### config.mk
export PLATFORM = ihp-sg13g2
export DESIGN_NAME = loopback_perf_scheduler
export DESIGN_NICKNAME = d
export VERILOG_FILES = /design/src/rtl/loopback_perf_scheduler.sv
export SDC_FILE = /design/constraint.sdc
export NUM_CORES = 1
export LEC_CHECK = 0
export ABC_CLOCK_PERIOD_IN_PS = 2000
export BUFFER_PORTS_ARGS = -buffer_cell sg13g2_buf_2
export CAP_MARGIN = 20
export CORE_UTILIZATION = 50
export CTS_CLUSTER_DIAMETER = 40
export DETAILED_ROUTE_END_ITERATION = 10
export GPL_ROUTABILITY_DRIVEN = 0
export PLACE_DENSITY = 0.73
export SLEW_MARGIN = 5
export SYNTH_ARGS = -nofsm -noshare
export SYNTH_HDL_FRONTEND = slang
export SYNTH_SLANG_ARGS = --single-unit
### constraint.sdc
create_clock -name m_axis_clk -period 2 [get_ports m_axis_clk]
set_input_delay 0 -clock m_axis_clk [delete_from_list [all_inputs] [get_ports m_axis_clk]]
set_output_delay 0 -clock m_axis_clk [all_outputs]
set_load 0.005 [all_outputs]
### src/rtl/loopback_perf_scheduler.sv
`default_nettype none
// ============================================================================
// Module   : loopback_perf_scheduler
// Brief    : Sweeps the packet sender frame length over a range and reports
//            sent/received/cycle counts for each length step.
// Revision : 1.0 - initial release
// ============================================================================
module loopback_perf_scheduler #(
    parameter int CNT_W         = 16,
    parameter int DRAIN_TIMEOUT = 4096
) (
    input  logic             m_axis_clk,
    input  logic             i_reset,
    input  logic             i_start,
    input  logic             i_abort,
    input  logic [9:0]       i_len_first,
    input  logic [9:0]       i_len_last,
    input  logic [9:0]       i_len_step,
    input  logic [CNT_W-1:0] i_pkts_per_step,
    input  logic             i_first_byte_sent,
    input  logic             i_sync_rx_last_received,
    output logic [9:0]       o_packet_bytes,
    output logic             o_busy,
    output logic             o_done,
    output logic             o_res_valid,
    input  logic             i_res_ready,
    output logic [9:0]       o_res_len,
    output logic [CNT_W-1:0] o_res_sent,
    output logic [CNT_W-1:0] o_res_rcvd,
    output logic [31:0]      o_res_cycles,
    output logic             o_res_timeout
);
    localparam int                c_tmr_w    = $clog2(DRAIN_TIMEOUT);
    localparam logic [c_tmr_w-1:0] c_tmr_last = c_tmr_w'(DRAIN_TIMEOUT - 1);

    typedef enum logic [2:0] {
        S_IDLE   = 3'd0,
        S_RUN    = 3'd1,
        S_DRAIN  = 3'd2,
        S_REPORT = 3'd3,
        S_DONE   = 3'd4
    } state_t;

    state_t             r_state_q,       w_state_d;
    logic [9:0]         r_cur_len_q,     w_cur_len_d;
    logic [9:0]         r_len_last_q,    w_len_last_d;
    logic [9:0]         r_len_step_q,    w_len_step_d;
    logic [CNT_W-1:0]   r_pkts_q,        w_pkts_d;
    logic [CNT_W-1:0]   r_sent_q,        w_sent_d;
    logic [CNT_W-1:0]   r_rcvd_q,        w_rcvd_d;
    logic [31:0]        r_cycles_q,      w_cycles_d;
    logic [c_tmr_w-1:0] r_timer_q,       w_timer_d;
    logic [9:0]         r_pkt_bytes_q,   w_pkt_bytes_d;
    logic               r_busy_q,        w_busy_d;
    logic               r_done_q,        w_done_d;
    logic               r_res_valid_q,   w_res_valid_d;
    logic [9:0]         r_res_len_q,     w_res_len_d;
    logic [CNT_W-1:0]   r_res_sent_q,    w_res_sent_d;
    logic [CNT_W-1:0]   r_res_rcvd_q,    w_res_rcvd_d;
    logic [31:0]        r_res_cycles_q,  w_res_cycles_d;
    logic               r_res_timeout_q, w_res_timeout_d;

    logic               w_cfg_bad;
    logic [CNT_W-1:0]   w_rcvd_inc;
    logic [31:0]        w_cycles_inc;
    logic [10:0]        w_nxt;
    logic               w_drain_full;
    logic               w_drain_tmo;

    assign w_cfg_bad    = (i_len_first == 10'd0) || (i_len_first > i_len_last) ||
                          (i_pkts_per_step == '0);
    assign w_rcvd_inc   = (r_rcvd_q == '1) ? r_rcvd_q : r_rcvd_q + CNT_W'(1);
    assign w_cycles_inc = (r_cycles_q == '1) ? r_cycles_q : r_cycles_q + 32'd1;
    // 11-bit sum so a step past 1023 is caught instead of wrapping
    assign w_nxt        = {1'b0, r_cur_len_q} + {1'b0, r_len_step_q};
    assign w_drain_full = (r_rcvd_q == r_sent_q);
    assign w_drain_tmo  = (r_timer_q == c_tmr_last);

    always_comb begin
        w_state_d       = r_state_q;
        w_cur_len_d     = r_cur_len_q;
        w_len_last_d    = r_len_last_q;
        w_len_step_d    = r_len_step_q;
        w_pkts_d        = r_pkts_q;
        w_sent_d        = r_sent_q;
        w_rcvd_d        = r_rcvd_q;
        w_cycles_d      = r_cycles_q;
        w_timer_d       = r_timer_q;
        w_pkt_bytes_d   = r_pkt_bytes_q;
        w_res_valid_d   = r_res_valid_q;
        w_res_len_d     = r_res_len_q;
        w_res_sent_d    = r_res_sent_q;
        w_res_rcvd_d    = r_res_rcvd_q;
        w_res_cycles_d  = r_res_cycles_q;
        w_res_timeout_d = r_res_timeout_q;

        case (r_state_q)
            S_IDLE, S_DONE: begin
                if (i_start) begin
                    w_cur_len_d  = i_len_first;
                    w_len_last_d = i_len_last;
                    w_len_step_d = i_len_step;
                    w_pkts_d     = i_pkts_per_step;
                    if (w_cfg_bad) begin
                        w_state_d = S_DONE;
                    end else begin
                        w_state_d     = S_RUN;
                        w_pkt_bytes_d = i_len_first;
                        w_sent_d      = '0;
                        w_rcvd_d      = '0;
                        w_cycles_d    = '0;
                    end
                end
            end
            S_RUN: begin
                w_cycles_d = w_cycles_inc;
                if (i_sync_rx_last_received) w_rcvd_d = w_rcvd_inc;
                if (i_first_byte_sent) begin
                    w_sent_d = r_sent_q + CNT_W'(1);
                    // Sender already latched its length for this last frame
                    if (r_sent_q + CNT_W'(1) == r_pkts_q) begin
                        w_state_d     = S_DRAIN;
                        w_pkt_bytes_d = '0;
                        w_timer_d     = '0;
                    end
                end
            end
            S_DRAIN: begin
                w_cycles_d = w_cycles_inc;
                w_timer_d  = r_timer_q + c_tmr_w'(1);
                if (i_sync_rx_last_received) w_rcvd_d = w_rcvd_inc;
                if (w_drain_full || w_drain_tmo) begin
                    w_state_d       = S_REPORT;
                    w_res_valid_d   = 1'b1;
                    w_res_len_d     = r_cur_len_q;
                    w_res_sent_d    = r_sent_q;
                    w_res_rcvd_d    = w_rcvd_d;
                    w_res_cycles_d  = w_cycles_inc;
                    w_res_timeout_d = !w_drain_full;
                end
            end
            S_REPORT: begin
                if (r_res_valid_q && i_res_ready) begin
                    w_res_valid_d = 1'b0;
                    if ((r_len_step_q == 10'd0) || (w_nxt > {1'b0, r_len_last_q}) || w_nxt[10]) begin
                        w_state_d = S_DONE;
                    end else begin
                        w_state_d     = S_RUN;
                        w_cur_len_d   = w_nxt[9:0];
                        w_pkt_bytes_d = w_nxt[9:0];
                        w_sent_d      = '0;
                        w_rcvd_d      = '0;
                        w_cycles_d    = '0;
                    end
                end
            end
            default: w_state_d = S_IDLE;
        endcase

        if (i_abort) begin
            w_state_d     = S_IDLE;
            w_pkt_bytes_d = '0;
            w_res_valid_d = 1'b0;
        end

        w_busy_d = (w_state_d == S_RUN) || (w_state_d == S_DRAIN) || (w_state_d == S_REPORT);
        w_done_d = (w_state_d == S_DONE);
    end

    always_ff @(posedge m_axis_clk) begin
        if (i_reset) begin
            r_state_q       <= S_IDLE;
            r_cur_len_q     <= '0;
            r_len_last_q    <= '0;
            r_len_step_q    <= '0;
            r_pkts_q        <= '0;
            r_sent_q        <= '0;
            r_rcvd_q        <= '0;
            r_cycles_q      <= '0;
            r_timer_q       <= '0;
            r_pkt_bytes_q   <= '0;
            r_busy_q        <= 1'b0;
            r_done_q        <= 1'b0;
            r_res_valid_q   <= 1'b0;
            r_res_len_q     <= '0;
            r_res_sent_q    <= '0;
            r_res_rcvd_q    <= '0;
            r_res_cycles_q  <= '0;
            r_res_timeout_q <= 1'b0;
        end else begin
            r_state_q       <= w_state_d;
            r_cur_len_q     <= w_cur_len_d;
            r_len_last_q    <= w_len_last_d;
            r_len_step_q    <= w_len_step_d;
            r_pkts_q        <= w_pkts_d;
            r_sent_q        <= w_sent_d;
            r_rcvd_q        <= w_rcvd_d;
            r_cycles_q      <= w_cycles_d;
            r_timer_q       <= w_timer_d;
            r_pkt_bytes_q   <= w_pkt_bytes_d;
            r_busy_q        <= w_busy_d;
            r_done_q        <= w_done_d;
            r_res_valid_q   <= w_res_valid_d;
            r_res_len_q     <= w_res_len_d;
            r_res_sent_q    <= w_res_sent_d;
            r_res_rcvd_q    <= w_res_rcvd_d;
            r_res_cycles_q  <= w_res_cycles_d;
            r_res_timeout_q <= w_res_timeout_d;
        end
    end

    assign o_packet_bytes = r_pkt_bytes_q;
    assign o_busy         = r_busy_q;
    assign o_done         = r_done_q;
    assign o_res_valid    = r_res_valid_q;
    assign o_res_len      = r_res_len_q;
    assign o_res_sent     = r_res_sent_q;
    assign o_res_rcvd     = r_res_rcvd_q;
    assign o_res_cycles   = r_res_cycles_q;
    assign o_res_timeout  = r_res_timeout_q;

endmodule
`default_nettype wire

==> metrics.md, run 1 <==
| Metric | Value |
|---|---|
| Power density cells | 411 mW/mm² |
| DRT iter0 DRCs | 884 |
| Initial Utilization | 50.5% |
| Min setup slack post-route | -307 ps |
| Antenna Cells | 0 |
| Core ar. | 0.0466 mm² |
| Ports | 141 |
| Initial antenna violation count | 0 |
| Crit. End Element | flop |
| Register area | 0.0104 mm² |
| TNS Setup | -21,460 ps |
| Seq/Total Area, Yosys | 44.1% |
| Multi-input logic area | 0.0115 mm² |
| Top post-synthesis cells by count | nand2_1 (230), dfrbpq_1 (212), a21oi_1 (177) |
| Synthesized flop and latch total | 212 |
| Vias | 13,300 |
| Number of global-route vias before repair | 12,900 |
| Fmax | 434 MHz |
| CP Max Fanout | 6 |
| Routed WL | 54.7 mm |
| Via/cell ratio | 5.84 |
| Die height | 252 µm |
| Clock sinks | 212 |
| H-tree depth | 3 |
| CP arrival | 2500 ps |
| Max VDD drop | 9.66 mV |
| Worst-path clk slew | 20 ps |
| Max cap viols | 0 |
| Mapped Cells | 1,632 |
| Fin Clk Skew | 8.46 ps |
| Ys flop type | dfrbpq_1 |
| Pins over their fanout limit | 0 |
| Die width | 252 µm |
| Status | finished with violations |
| RSZ-0062 raised after global routing | true |
| # rows | 57 |
| Hold slack | 28.0 ps |
| Worst-skew pair later-pin latency | 320 ps |
| Final hold violations | 0 |
| Global-route congestion overflow total | 0 |
| GRT Util Overall | 11.1% |
| Final nets | 2,288 |
| Area contributors post-synth | dfrbpq_1 (44%), nand2_1 (7.1%), a21oi_1 (6.8%) |
| ANT nets after route | 0 |
| Period utilisation layout | 115% |
| Syn. warnings | 1 |
| Distinct cells, synth | 36 |
| Slew Limit Fails | 0 |
| First-pass GRT wire length | 84.8 mm |
| Most common cell in the netlist | nand2_1 |
| Pre-CTS setup slack | -297 ps |
| Synth-to-Final Area Change | 35.8% |
| Post-synth top area cell | dfrbpq_1 |
| Post-Syn Area | 0.0235 mm² |
| Syn avg cell area | 14.4 µm² |
| Die footprint | 0.0635 mm² |
| Setup Crit Path Kind | reg -> reg |
| Largest net degree at the start of global routing | 9 |
| TritonCTS buffer count | 57 |
| Leakage power | 1150 nW |
| IO buf count | 140 |
| Fill count | 2,213 |
| Area share of the largest cell type after synthesis | 44.1% |
| Min Tclk post-route | 2310 ps |
| Dpl hpwl | 40.9 mm |
| WP data required | 2200 ps |
| Rel. slew slack | 86.0% |
| Clock Tree Buf Depth | 3 |
| Slew @ Worst Pin | 352 ps |
| Tap cells | 0 |
| Share of cells above drive strength 1 | 17.0% |
| CTS root buf | buf_8 |
| Drt wl/cell | 24.1 µm |
| Number of detailed-route iterations in the first pass | 5 |
| Failing checks | setup timing |
| CTS tree | built |
| Critical Path Start Type | flop |
| Remaining DRCs | 0 |
| Setup violations, final | 99 |
| Hold WC Path Type | in -> reg |
[metrics by stage]
step                      instance area, µm²  power [mW]  util (%)  std cells
after floorplan                        25100        6.30         -       1843
after global placement                 27000        6.49      57.9       2075
after detailed placement               27000        6.50      57.9       2075
after CTS                              31700        13.1      67.9       2259
after global routing                   32000        13.5      68.5       2270
final                                  32000        13.2      68.5       2270
[sequential cells by signal, indices dropped and copies added (netlist names), 12 cells and up]
name / flops
o_res_cycles: 32
r_cycles_q: 32
o_res_rcvd: 16
o_res_sent: 16
r_pkts_q: 16
r_rcvd_q: 16
r_sent_q: 16
r_timer_q: 12
[worst max-delay path: stages, from the launching register on]
cell,delay [ps]
dfrbpq_2,200
buf_8,80
nand3_1,40
nand3_1,110
nor3_2,180
buf_1,120
xnor2_1,130
inv_1,80
nor3_2,130
buf_1,110
nor4_2,50
nor4_2,150
a221oi_1,100
buf_2,130
buf_8,90
buf_16,70
o21ai_1,160
buf_4,180
o21ai_1,70
[final timing paths]
check	startpoint	slack, ps	cells after the start	endpoint
worst max-delay path	r_len_step_q[3]$_SDFFE_PP0P_	-310	18	r_rcvd_q[3]$_SDFFE_PP0P_
worst max register to register	r_len_step_q[3]$_SDFFE_PP0P_	-310	18	r_rcvd_q[3]$_SDFFE_PP0P_
worst min register to register	o_res_len[8]$_SDFFE_PP0P_	290	2	o_res_len[8]$_SDFFE_PP0P_
worst min-delay path	i_len_first[8]	30	4	o_packet_bytes[8]$_SDFFE_PP0P_
[layout by cell type, fill, tap and decap left out, types with 43 or more instances in the layout]
cell type and n:
dfrbpq_1 201, nand3_1 48, dlygate4sd3_1 46, o21ai_1 151, buf_1 234, nor2_1 118
nor3_1 79, buf_16 61, tiehi 212, a21oi_1 157, xnor2_1 54, inv_1 75
and2_1 43, buf_2 179, nand2_1 227
[cells by family (layout without fill, tap and decap cells)]
| kind of cell | Yosys count | in the layout | share of synthesized area (%) |
|---|---|---|---|
| xor+xnor | 80 | 80 | 4.93 |
| other cells | 1 | 212 | 0.0308 |
| compound gates | 394 | 394 | 16.3 |
| flops | 212 | 212 | 44.1 |
| simple gates | 702 | 702 | 25.8 |
| mux | 9 | 9 | 0.694 |
| buf+inv | 234 | 661 | 8.12 |
[cell type report]
type | count | area share, %
sequential | 212 | 32.6
inverter | 66 | 1.12
timing repair buffer | 501 | 15.7
multi-input combinational | 1185 | 36.1
clock buffer | 72 | 9.26
clock inverter | 22 | 0.494
tie | 212 | 4.81
[report_power, final]
part / switching [mW] / internal, mW
Clock: 1.77 / 4.75
Combinational: 0.430 / 0.333
Sequential: 0.0407 / 5.83
[layer usage]
| metal | global-route usage (%) | wire [µm] |
|---|---|---|
| Metal2 | 28.9 | 28800 |
| Metal3 | 16.4 | 22300 |
| Metal4 | 0.501 | 3470 |
| Metal5 | 0 | 29 |
[timing repair]
action	CTS	global route
cloned	0	0
resized for setup	79	42
hold endpoints to repair	46	0
hold buffers	46	0
pin swaps	51	41
setup buffers	47	17
setup endpoints to repair	100	158
No activity file was read; power rests on OpenSTA's default activity.
==> run 2: changes to the inputs <==
--- a/config.mk
+++ b/config.mk
@@ -6,13 +6,14 @@
 export NUM_CORES = 1
 export LEC_CHECK = 0
 export ABC_CLOCK_PERIOD_IN_PS = 2000
-export BUFFER_PORTS_ARGS = -buffer_cell sg13g2_buf_2
 export CAP_MARGIN = 20
+export CORE_ASPECT_RATIO = 0.6
 export CORE_UTILIZATION = 50
 export CTS_CLUSTER_DIAMETER = 40
 export DETAILED_ROUTE_END_ITERATION = 10
+export DONT_BUFFER_PORTS = 1
 export GPL_ROUTABILITY_DRIVEN = 0
-export PLACE_DENSITY = 0.73
+export PLACE_DENSITY = 0.7
 export SLEW_MARGIN = 5
 export SYNTH_ARGS = -nofsm -noshare
 export SYNTH_HDL_FRONTEND = slang
==> metrics.md, run 2 (same netlist as run 1, synthesis figures left out) <==
| Metric | Value |
|---|---|
| Status | finished with violations |
| Failing checks | hold timing, fanout limit, setup timing |
| Drt wl/cell | 27.0 µm |
| Min setup slack post-route | -483 ps |
| Clock share of power | 45.9% |
| Slew @ Worst Pin | 484 ps |
| Ports | 141 |
| Final nets | 2,178 |
| TritonCTS buffer count | 46 |
| Pint | 10.1 mW |
| Non-filler instance count after layout | 2,149 |
| DRT iter0 DRCs | 729 |
| Cell mode on critical path | buf_8 |
| Most common cell after layout, fill and taps aside | buf_1 |
| Max cap viols | 0 |
| Leakage power | 1200 nW |
| Power share of the combinational group | 6.2% |
| Worst path slowest cell | dfrbpq_2 |
| Antenna Cells | 0 |
| Vias | 12,800 |
| Remaining DRCs | 0 |
| Die width | 315 µm |
| Routed WL | 58.0 mm |
| Crit. End Element | flop |
| Rel. slew slack | 80.7% |
| Initial antenna violation count | 0 |
| Number of detailed-route iterations in the first pass | 5 |
| Share of cells above drive strength 1 | 10.8% |
| Global-route congestion overflow total | 0 |
| CTS root buf | buf_16 |
| Initial Utilization | 50.6% |
| Die height | 203 µm |
| Setup Crit Path Kind | reg -> reg |
| Synth-to-Final Area Change | 31.1% |
| Most frequent cells in the layout | buf_1 (229), nand2_1 (227), tiehi (212) |
| Clock sinks | 212 |
| Setup violations, final | 99 |
| CTS tree | built |
| WP data required | 2150 ps |
| Power density cells | 398 mW/mm² |
| Via/cell ratio | 5.97 |
| Fmax | 403 MHz |
| Tap cells | 0 |
| Hold path depth | 2 |
| Pre-CTS setup slack | -416 ps |
| Total net switching power | 2.14 mW |
| IO buf count | 0 |
| Pins over their fanout limit | 2 |
| Max VDD drop | 17.9 mV |
| Crit path cell chain | nand2_1 > a221oi_1 > nor3_2 > buf_8 > o21ai_1 > xnor2_1 > o21ai_1 > buf_2 > nor4_2 > nor4_2 > a221oi_1 > buf_8 > nor2_2 > buf_2 > buf_8 > a21oi_2 |
| Number of global-route vias before repair | 12,700 |
| Critical Path Start Type | flop |
| Metal4 wire length | 2.30 mm |
| First-pass GRT wire length | 86.3 mm |
| Final hold violations | 27 |
| Largest net degree at the start of global routing | 188 |
| Worst-path clk slew | 20 ps |
| Clock Tree Buf Depth | 3 |
| FF-to-FF path depth | 16 |
| Period utilisation layout | 124% |
| H-tree depth | 3 |
| ANT nets after route | 0 |
| GRT Util Overall | 11.3% |
| RSZ-0062 raised after global routing | true |
| Dpl hpwl | 40.9 mm |
| Core ar. | 0.0465 mm² |
| CP peak stage delay | 220 ps |
| DRT Metal2 WL | 27.2 mm |
| Sequential Power Share | 47.9% |
| Placed cell count | 1,925 |
| Fin Clk Skew | 7.49 ps |
| Die footprint | 0.0640 mm² |
| Hold slack | -27.2 ps |
| Slew Limit Fails | 0 |
| CP arrival | 2630 ps |
| DR WL Metal3 | 28.4 mm |
| Sw Share | 17.4% |
| Min Tclk post-route | 2480 ps |
| # rows | 44 |
| Worst-skew pair later-pin latency | 270 ps |
| CP Max Fanout | 7 |
| Hold WC Path Type | in -> reg |
==> run 2: cell count changes in the layout (fill, tap and decap cells not counted), sizes merged <==
cell and delta:
buf -156, dlygate4sd3 +41, inv -6
==> run 2: timing repair <==
action,CTS,global route
setup buffers,32,37
hold endpoints to repair,180,130
hold buffers,84,4
gates resized for setup,48,77
pin swaps,50,65
setup endpoints to repair,99,178
==> run 2: layout make-up <==
cell class | instances | area [µm²]
repair buffers | 402 | 4460
clock inverters | 16 | 120
flip-flops and latches | 212 | 10400
tie cells | 212 | 1540
multi-input cells | 1185 | 11500
fillers | 2234 | 15700
clock buffers | 56 | 2450
inverters | 66 | 359
==> run 2: path summary, 6_finish.rpt <==
kind                                start                          end  slack, ps
max reg2reg  r_len_step_q[3]$_SDFFE_PP0P_  r_cycles_q[25]$_SDFFE_PP0P_       -480
min                               i_reset  r_cur_len_q[0]$_SDFFE_PP0P_        -30
min reg2reg    o_res_sent[9]$_SDFFE_PP0P_   o_res_sent[9]$_SDFFE_PP0P_        300
max          r_len_step_q[3]$_SDFFE_PP0P_  r_cycles_q[25]$_SDFFE_PP0P_       -480
==> run 2: metal layers <==
metal / GRT usage (%) / up-vias / part of all wire (%)
Metal5: 0 / - / 0.21
Metal4: 0.192 / 18 / 4.0
Metal3: 20.7 / 443 / 49
Metal2: 24.6 / 5854 / 47
Metal1: - / 6509 / -
==> run 2: power groups by stage <==
stage / registers (mW) / logic, mW / clock network (mW)
finish: 5.87 / 0.765 / 5.63
global route: 5.88 / 0.829 / 5.83
CTS: 5.87 / 0.670 / 5.64
detailed placement: 5.91 / 0.525 / 0
global placement: 5.91 / 0.514 / 0
floorplan: 5.89 / 0.411 / 0
==> run 2: worst max-delay path: cells and delay by family (launching register included) <==
kind | cells | cell delay (ps)
AOI/OAI and AO/OA | 5 | 710
and+or+nand+nor | 5 | 620
buffers and inverters | 5 | 610
DFF | 1 | 220
xor gates and xnor gates | 1 | 190
==> run 2: metrics by stage <==
step	hold WS, ps	utilization, %	power (mW)	area, µm²	setup TNS [ps]
after floorplan	106	-	6.30	25100	-11.2
after global placement	106	55.0	6.42	25600	-19260
after detailed placement	112	55.0	6.44	25600	-26480
after CTS	-150	64.5	12.2	30000	-16570
after global routing	-4.14	66.3	12.5	30900	-43660
final	-27.2	66.3	12.3	30900	-35220
==> run 3: changes to the inputs <==
--- a/config.mk
+++ b/config.mk
@@ -13,6 +13,7 @@
 export DETAILED_ROUTE_END_ITERATION = 10
 export DONT_BUFFER_PORTS = 1
 export GPL_ROUTABILITY_DRIVEN = 0
+export GPL_TIMING_DRIVEN = 0
 export PLACE_DENSITY = 0.7
 export SLEW_MARGIN = 5
 export SYNTH_ARGS = -nofsm -noshare
==> metrics.md, run 3 (same netlist as run 1, synthesis figures left out) <==
| Metric | Value |
|---|---|
| Dpl cell area | 0.0258 mm² |
| Vias | 14,200 |
| Global-route congestion overflow total | 0 |
| Routed WL | 72.4 mm |
| # rows | 44 |
| Number of detailed-route iterations in the first pass | 5 |
| Number of global-route vias before repair | 13,600 |
| Ports | 141 |
| Leakage power | 1120 nW |
| Worst min-delay path startpoint | i_first_byte_sent |
| Reg2Reg Capture Point | r_cur_len_q[4]$_SDFFE_PP0P_ |
| Power density cells | 372 mW/mm² |
| Initial antenna violation count | 0 |
| Die footprint | 0.0640 mm² |
| H-tree depth | 3 |
| Antenna Cells | 0 |
| Status | finished with violations |
| Worst-path clk slew | 20 ps |
| Worst path slowest cell | nor3_2 |
| Clock sinks | 212 |
| Period utilisation layout | 127% |
| Initial Utilization | 50.6% |
| Max cap viols | 0 |
| Cell mode on critical path | buf_1 |
| Setup violations, final | 125 |
| CP Max Fanout | 6 |
| Min Tclk post-route | 2540 ps |
| Worst R2R Setup Slack | -540 ps |
| Tap cells | 0 |
| Pins over their fanout limit | 0 |
| Most common cell after layout, fill and taps aside | buf_1 |
| Max VDD drop | 9.21 mV |
| Power Total | 12.4 mW |
| Synth-to-Final Area Change | 41.4% |
| Reg-to-Reg Start | r_cur_len_q[1]$_SDFFE_PP0P_ |
| Min setup slack post-route | -542 ps |
| Remaining DRCs | 0 |
| FF-to-FF path depth | 26 |
| CP peak stage delay | 190 ps |
| Die width | 315 µm |
| Metal2 Use GR | 29.2% |
| Final nets | 2,257 |
| Die height | 203 µm |
| IO buf count | 0 |
| Fmax | 393 MHz |
| GRT Util Overall | 13.8% |
| CTS tree | built |
| ANT nets after route | 0 |
| Core ar. | 0.0465 mm² |
| Critical Path Start Type | flop |
| Via/cell ratio | 6.38 |
| Clock Tree Buf Depth | 3 |
| Grt Metal3 use | 25.3% |
| DRT iter0 DRCs | 1,234 |
| CP arrival | 2680 ps |
| RSZ-0062 raised after global routing | true |
| Final Cell Area | 0.0333 mm² |
| Failing checks | setup timing |
| Metal4 Usage GRT | 0.955% |
| Slew Limit Fails | 0 |
| Share of cells above drive strength 1 | 18.1% |
| WP data required | 2130 ps |
| Slew @ Worst Pin | 469 ps |
| TritonCTS buffer count | 46 |
| Largest net degree at the start of global routing | 9 |
| CTS root buf | buf_16 |
| Hold WC Path Type | in -> reg |
| Rel. slew slack | 81.3% |
| Fin Clk Skew | 7.84 ps |
| Worst-skew pair later-pin latency | 260 ps |
| Setup Crit Path Kind | reg -> reg |
| Hold path endpoint | r_sent_q[10]$_SDFFE_PP0P_ |
| Busiest layer in global routing | Metal2 |
| First-pass GRT wire length | 102 mm |
| Crit. End Element | flop |
| Pre-CTS setup slack | -919 ps |
| Hold slack | 59.1 ps |
| Final hold violations | 0 |
| Dpl hpwl | 49.8 mm |
| Most frequent cells in the layout | buf_1 (291), tiehi (212), nand2_1 (204) |
| TNS Setup | -43,750 ps |
| Hold path depth | 4 |
| Drt wl/cell | 32.5 µm |
run 3: cell types whose count changed in the layout (fill, tap and decap cells not counted), sizes merged:
cell and delta:
buf +117, inv +1, dlygate4sd3 -38
run 3: layout make-up:
type,instances,area [µm²]
fillers,1994,13300
multi-input cells,1185,12200
flip-flops and latches,212,10400
repair buffers,335,4350
clock buffers,56,2450
plain buffers,146,1870
tie cells,212,1540
inverters,66,363
clock inverters,17,127
run 3: where the power goes:
group	switching, mW	internal [mW]
clock network	1.68	3.97
logic	0.515	0.360
registers	0.0324	5.83
total	2.23	10.2
run 3: worst max-delay path: cells and delay by family (launching register included):
family | cells | cell delay, ps
DFF | 1 | 180
buffers and inverters | 18 | 1420
xor gates and xnor gates | 1 | 100
AOI/OAI and AO/OA | 3 | 260
and+or+nand+nor | 4 | 450
run 3: how the worst max path moves through the flow:
stage	cells past startpoint	endpoint	startpoint
2_1_floorplan	16	o_packet_bytes[0]$_SDFFE_PP0P_	r_sent_q[2]$_SDFFE_PP0P_
3_3_place_gp	13	o_res_sent[6]$_SDFFE_PP0P_	r_timer_q[0]$_SDFFE_PP0P_
3_5_place_dp	18	r_sent_q[10]$_SDFFE_PP0P_	r_cur_len_q[2]$_SDFFE_PP0P_
4_1_cts	19	o_packet_bytes[4]$_SDFFE_PP0P_	r_len_step_q[0]$_SDFFE_PP0P_
5_1_grt	16	r_cycles_q[3]$_SDFFE_PP0P_	r_len_step_q[1]$_SDFFE_PP0P_
6_report	26	r_cur_len_q[4]$_SDFFE_PP0P_	r_cur_len_q[1]$_SDFFE_PP0P_
run 3: repair_timing:
| action | in CTS | in global routing |
|---|---|---|
| endpoints found under the hold margin | 54 | 0 |
| gates resized for setup | 210 | 201 |
| pin swaps | 107 | 123 |
| setup buffers | 147 | 69 |
| hold buffers | 49 | 0 |
| endpoints found under the setup margin | 174 | 174 |
run 3: metrics by stage:
stage	util, %	cells
floorplan	-	1843
global placement	53.9	1843
detailed placement	55.4	1934
CTS	67.6	2184
global route	71.5	2229
finish	71.5	2229
run 3: per-layer routing:
layer,share of wire [%],wire length (µm),vias up
Metal1,-,-,6684
Metal5,0.31,228,-
Metal3,48,35100,879
Metal4,7.6,5510,42
Metal2,44,31600,6622
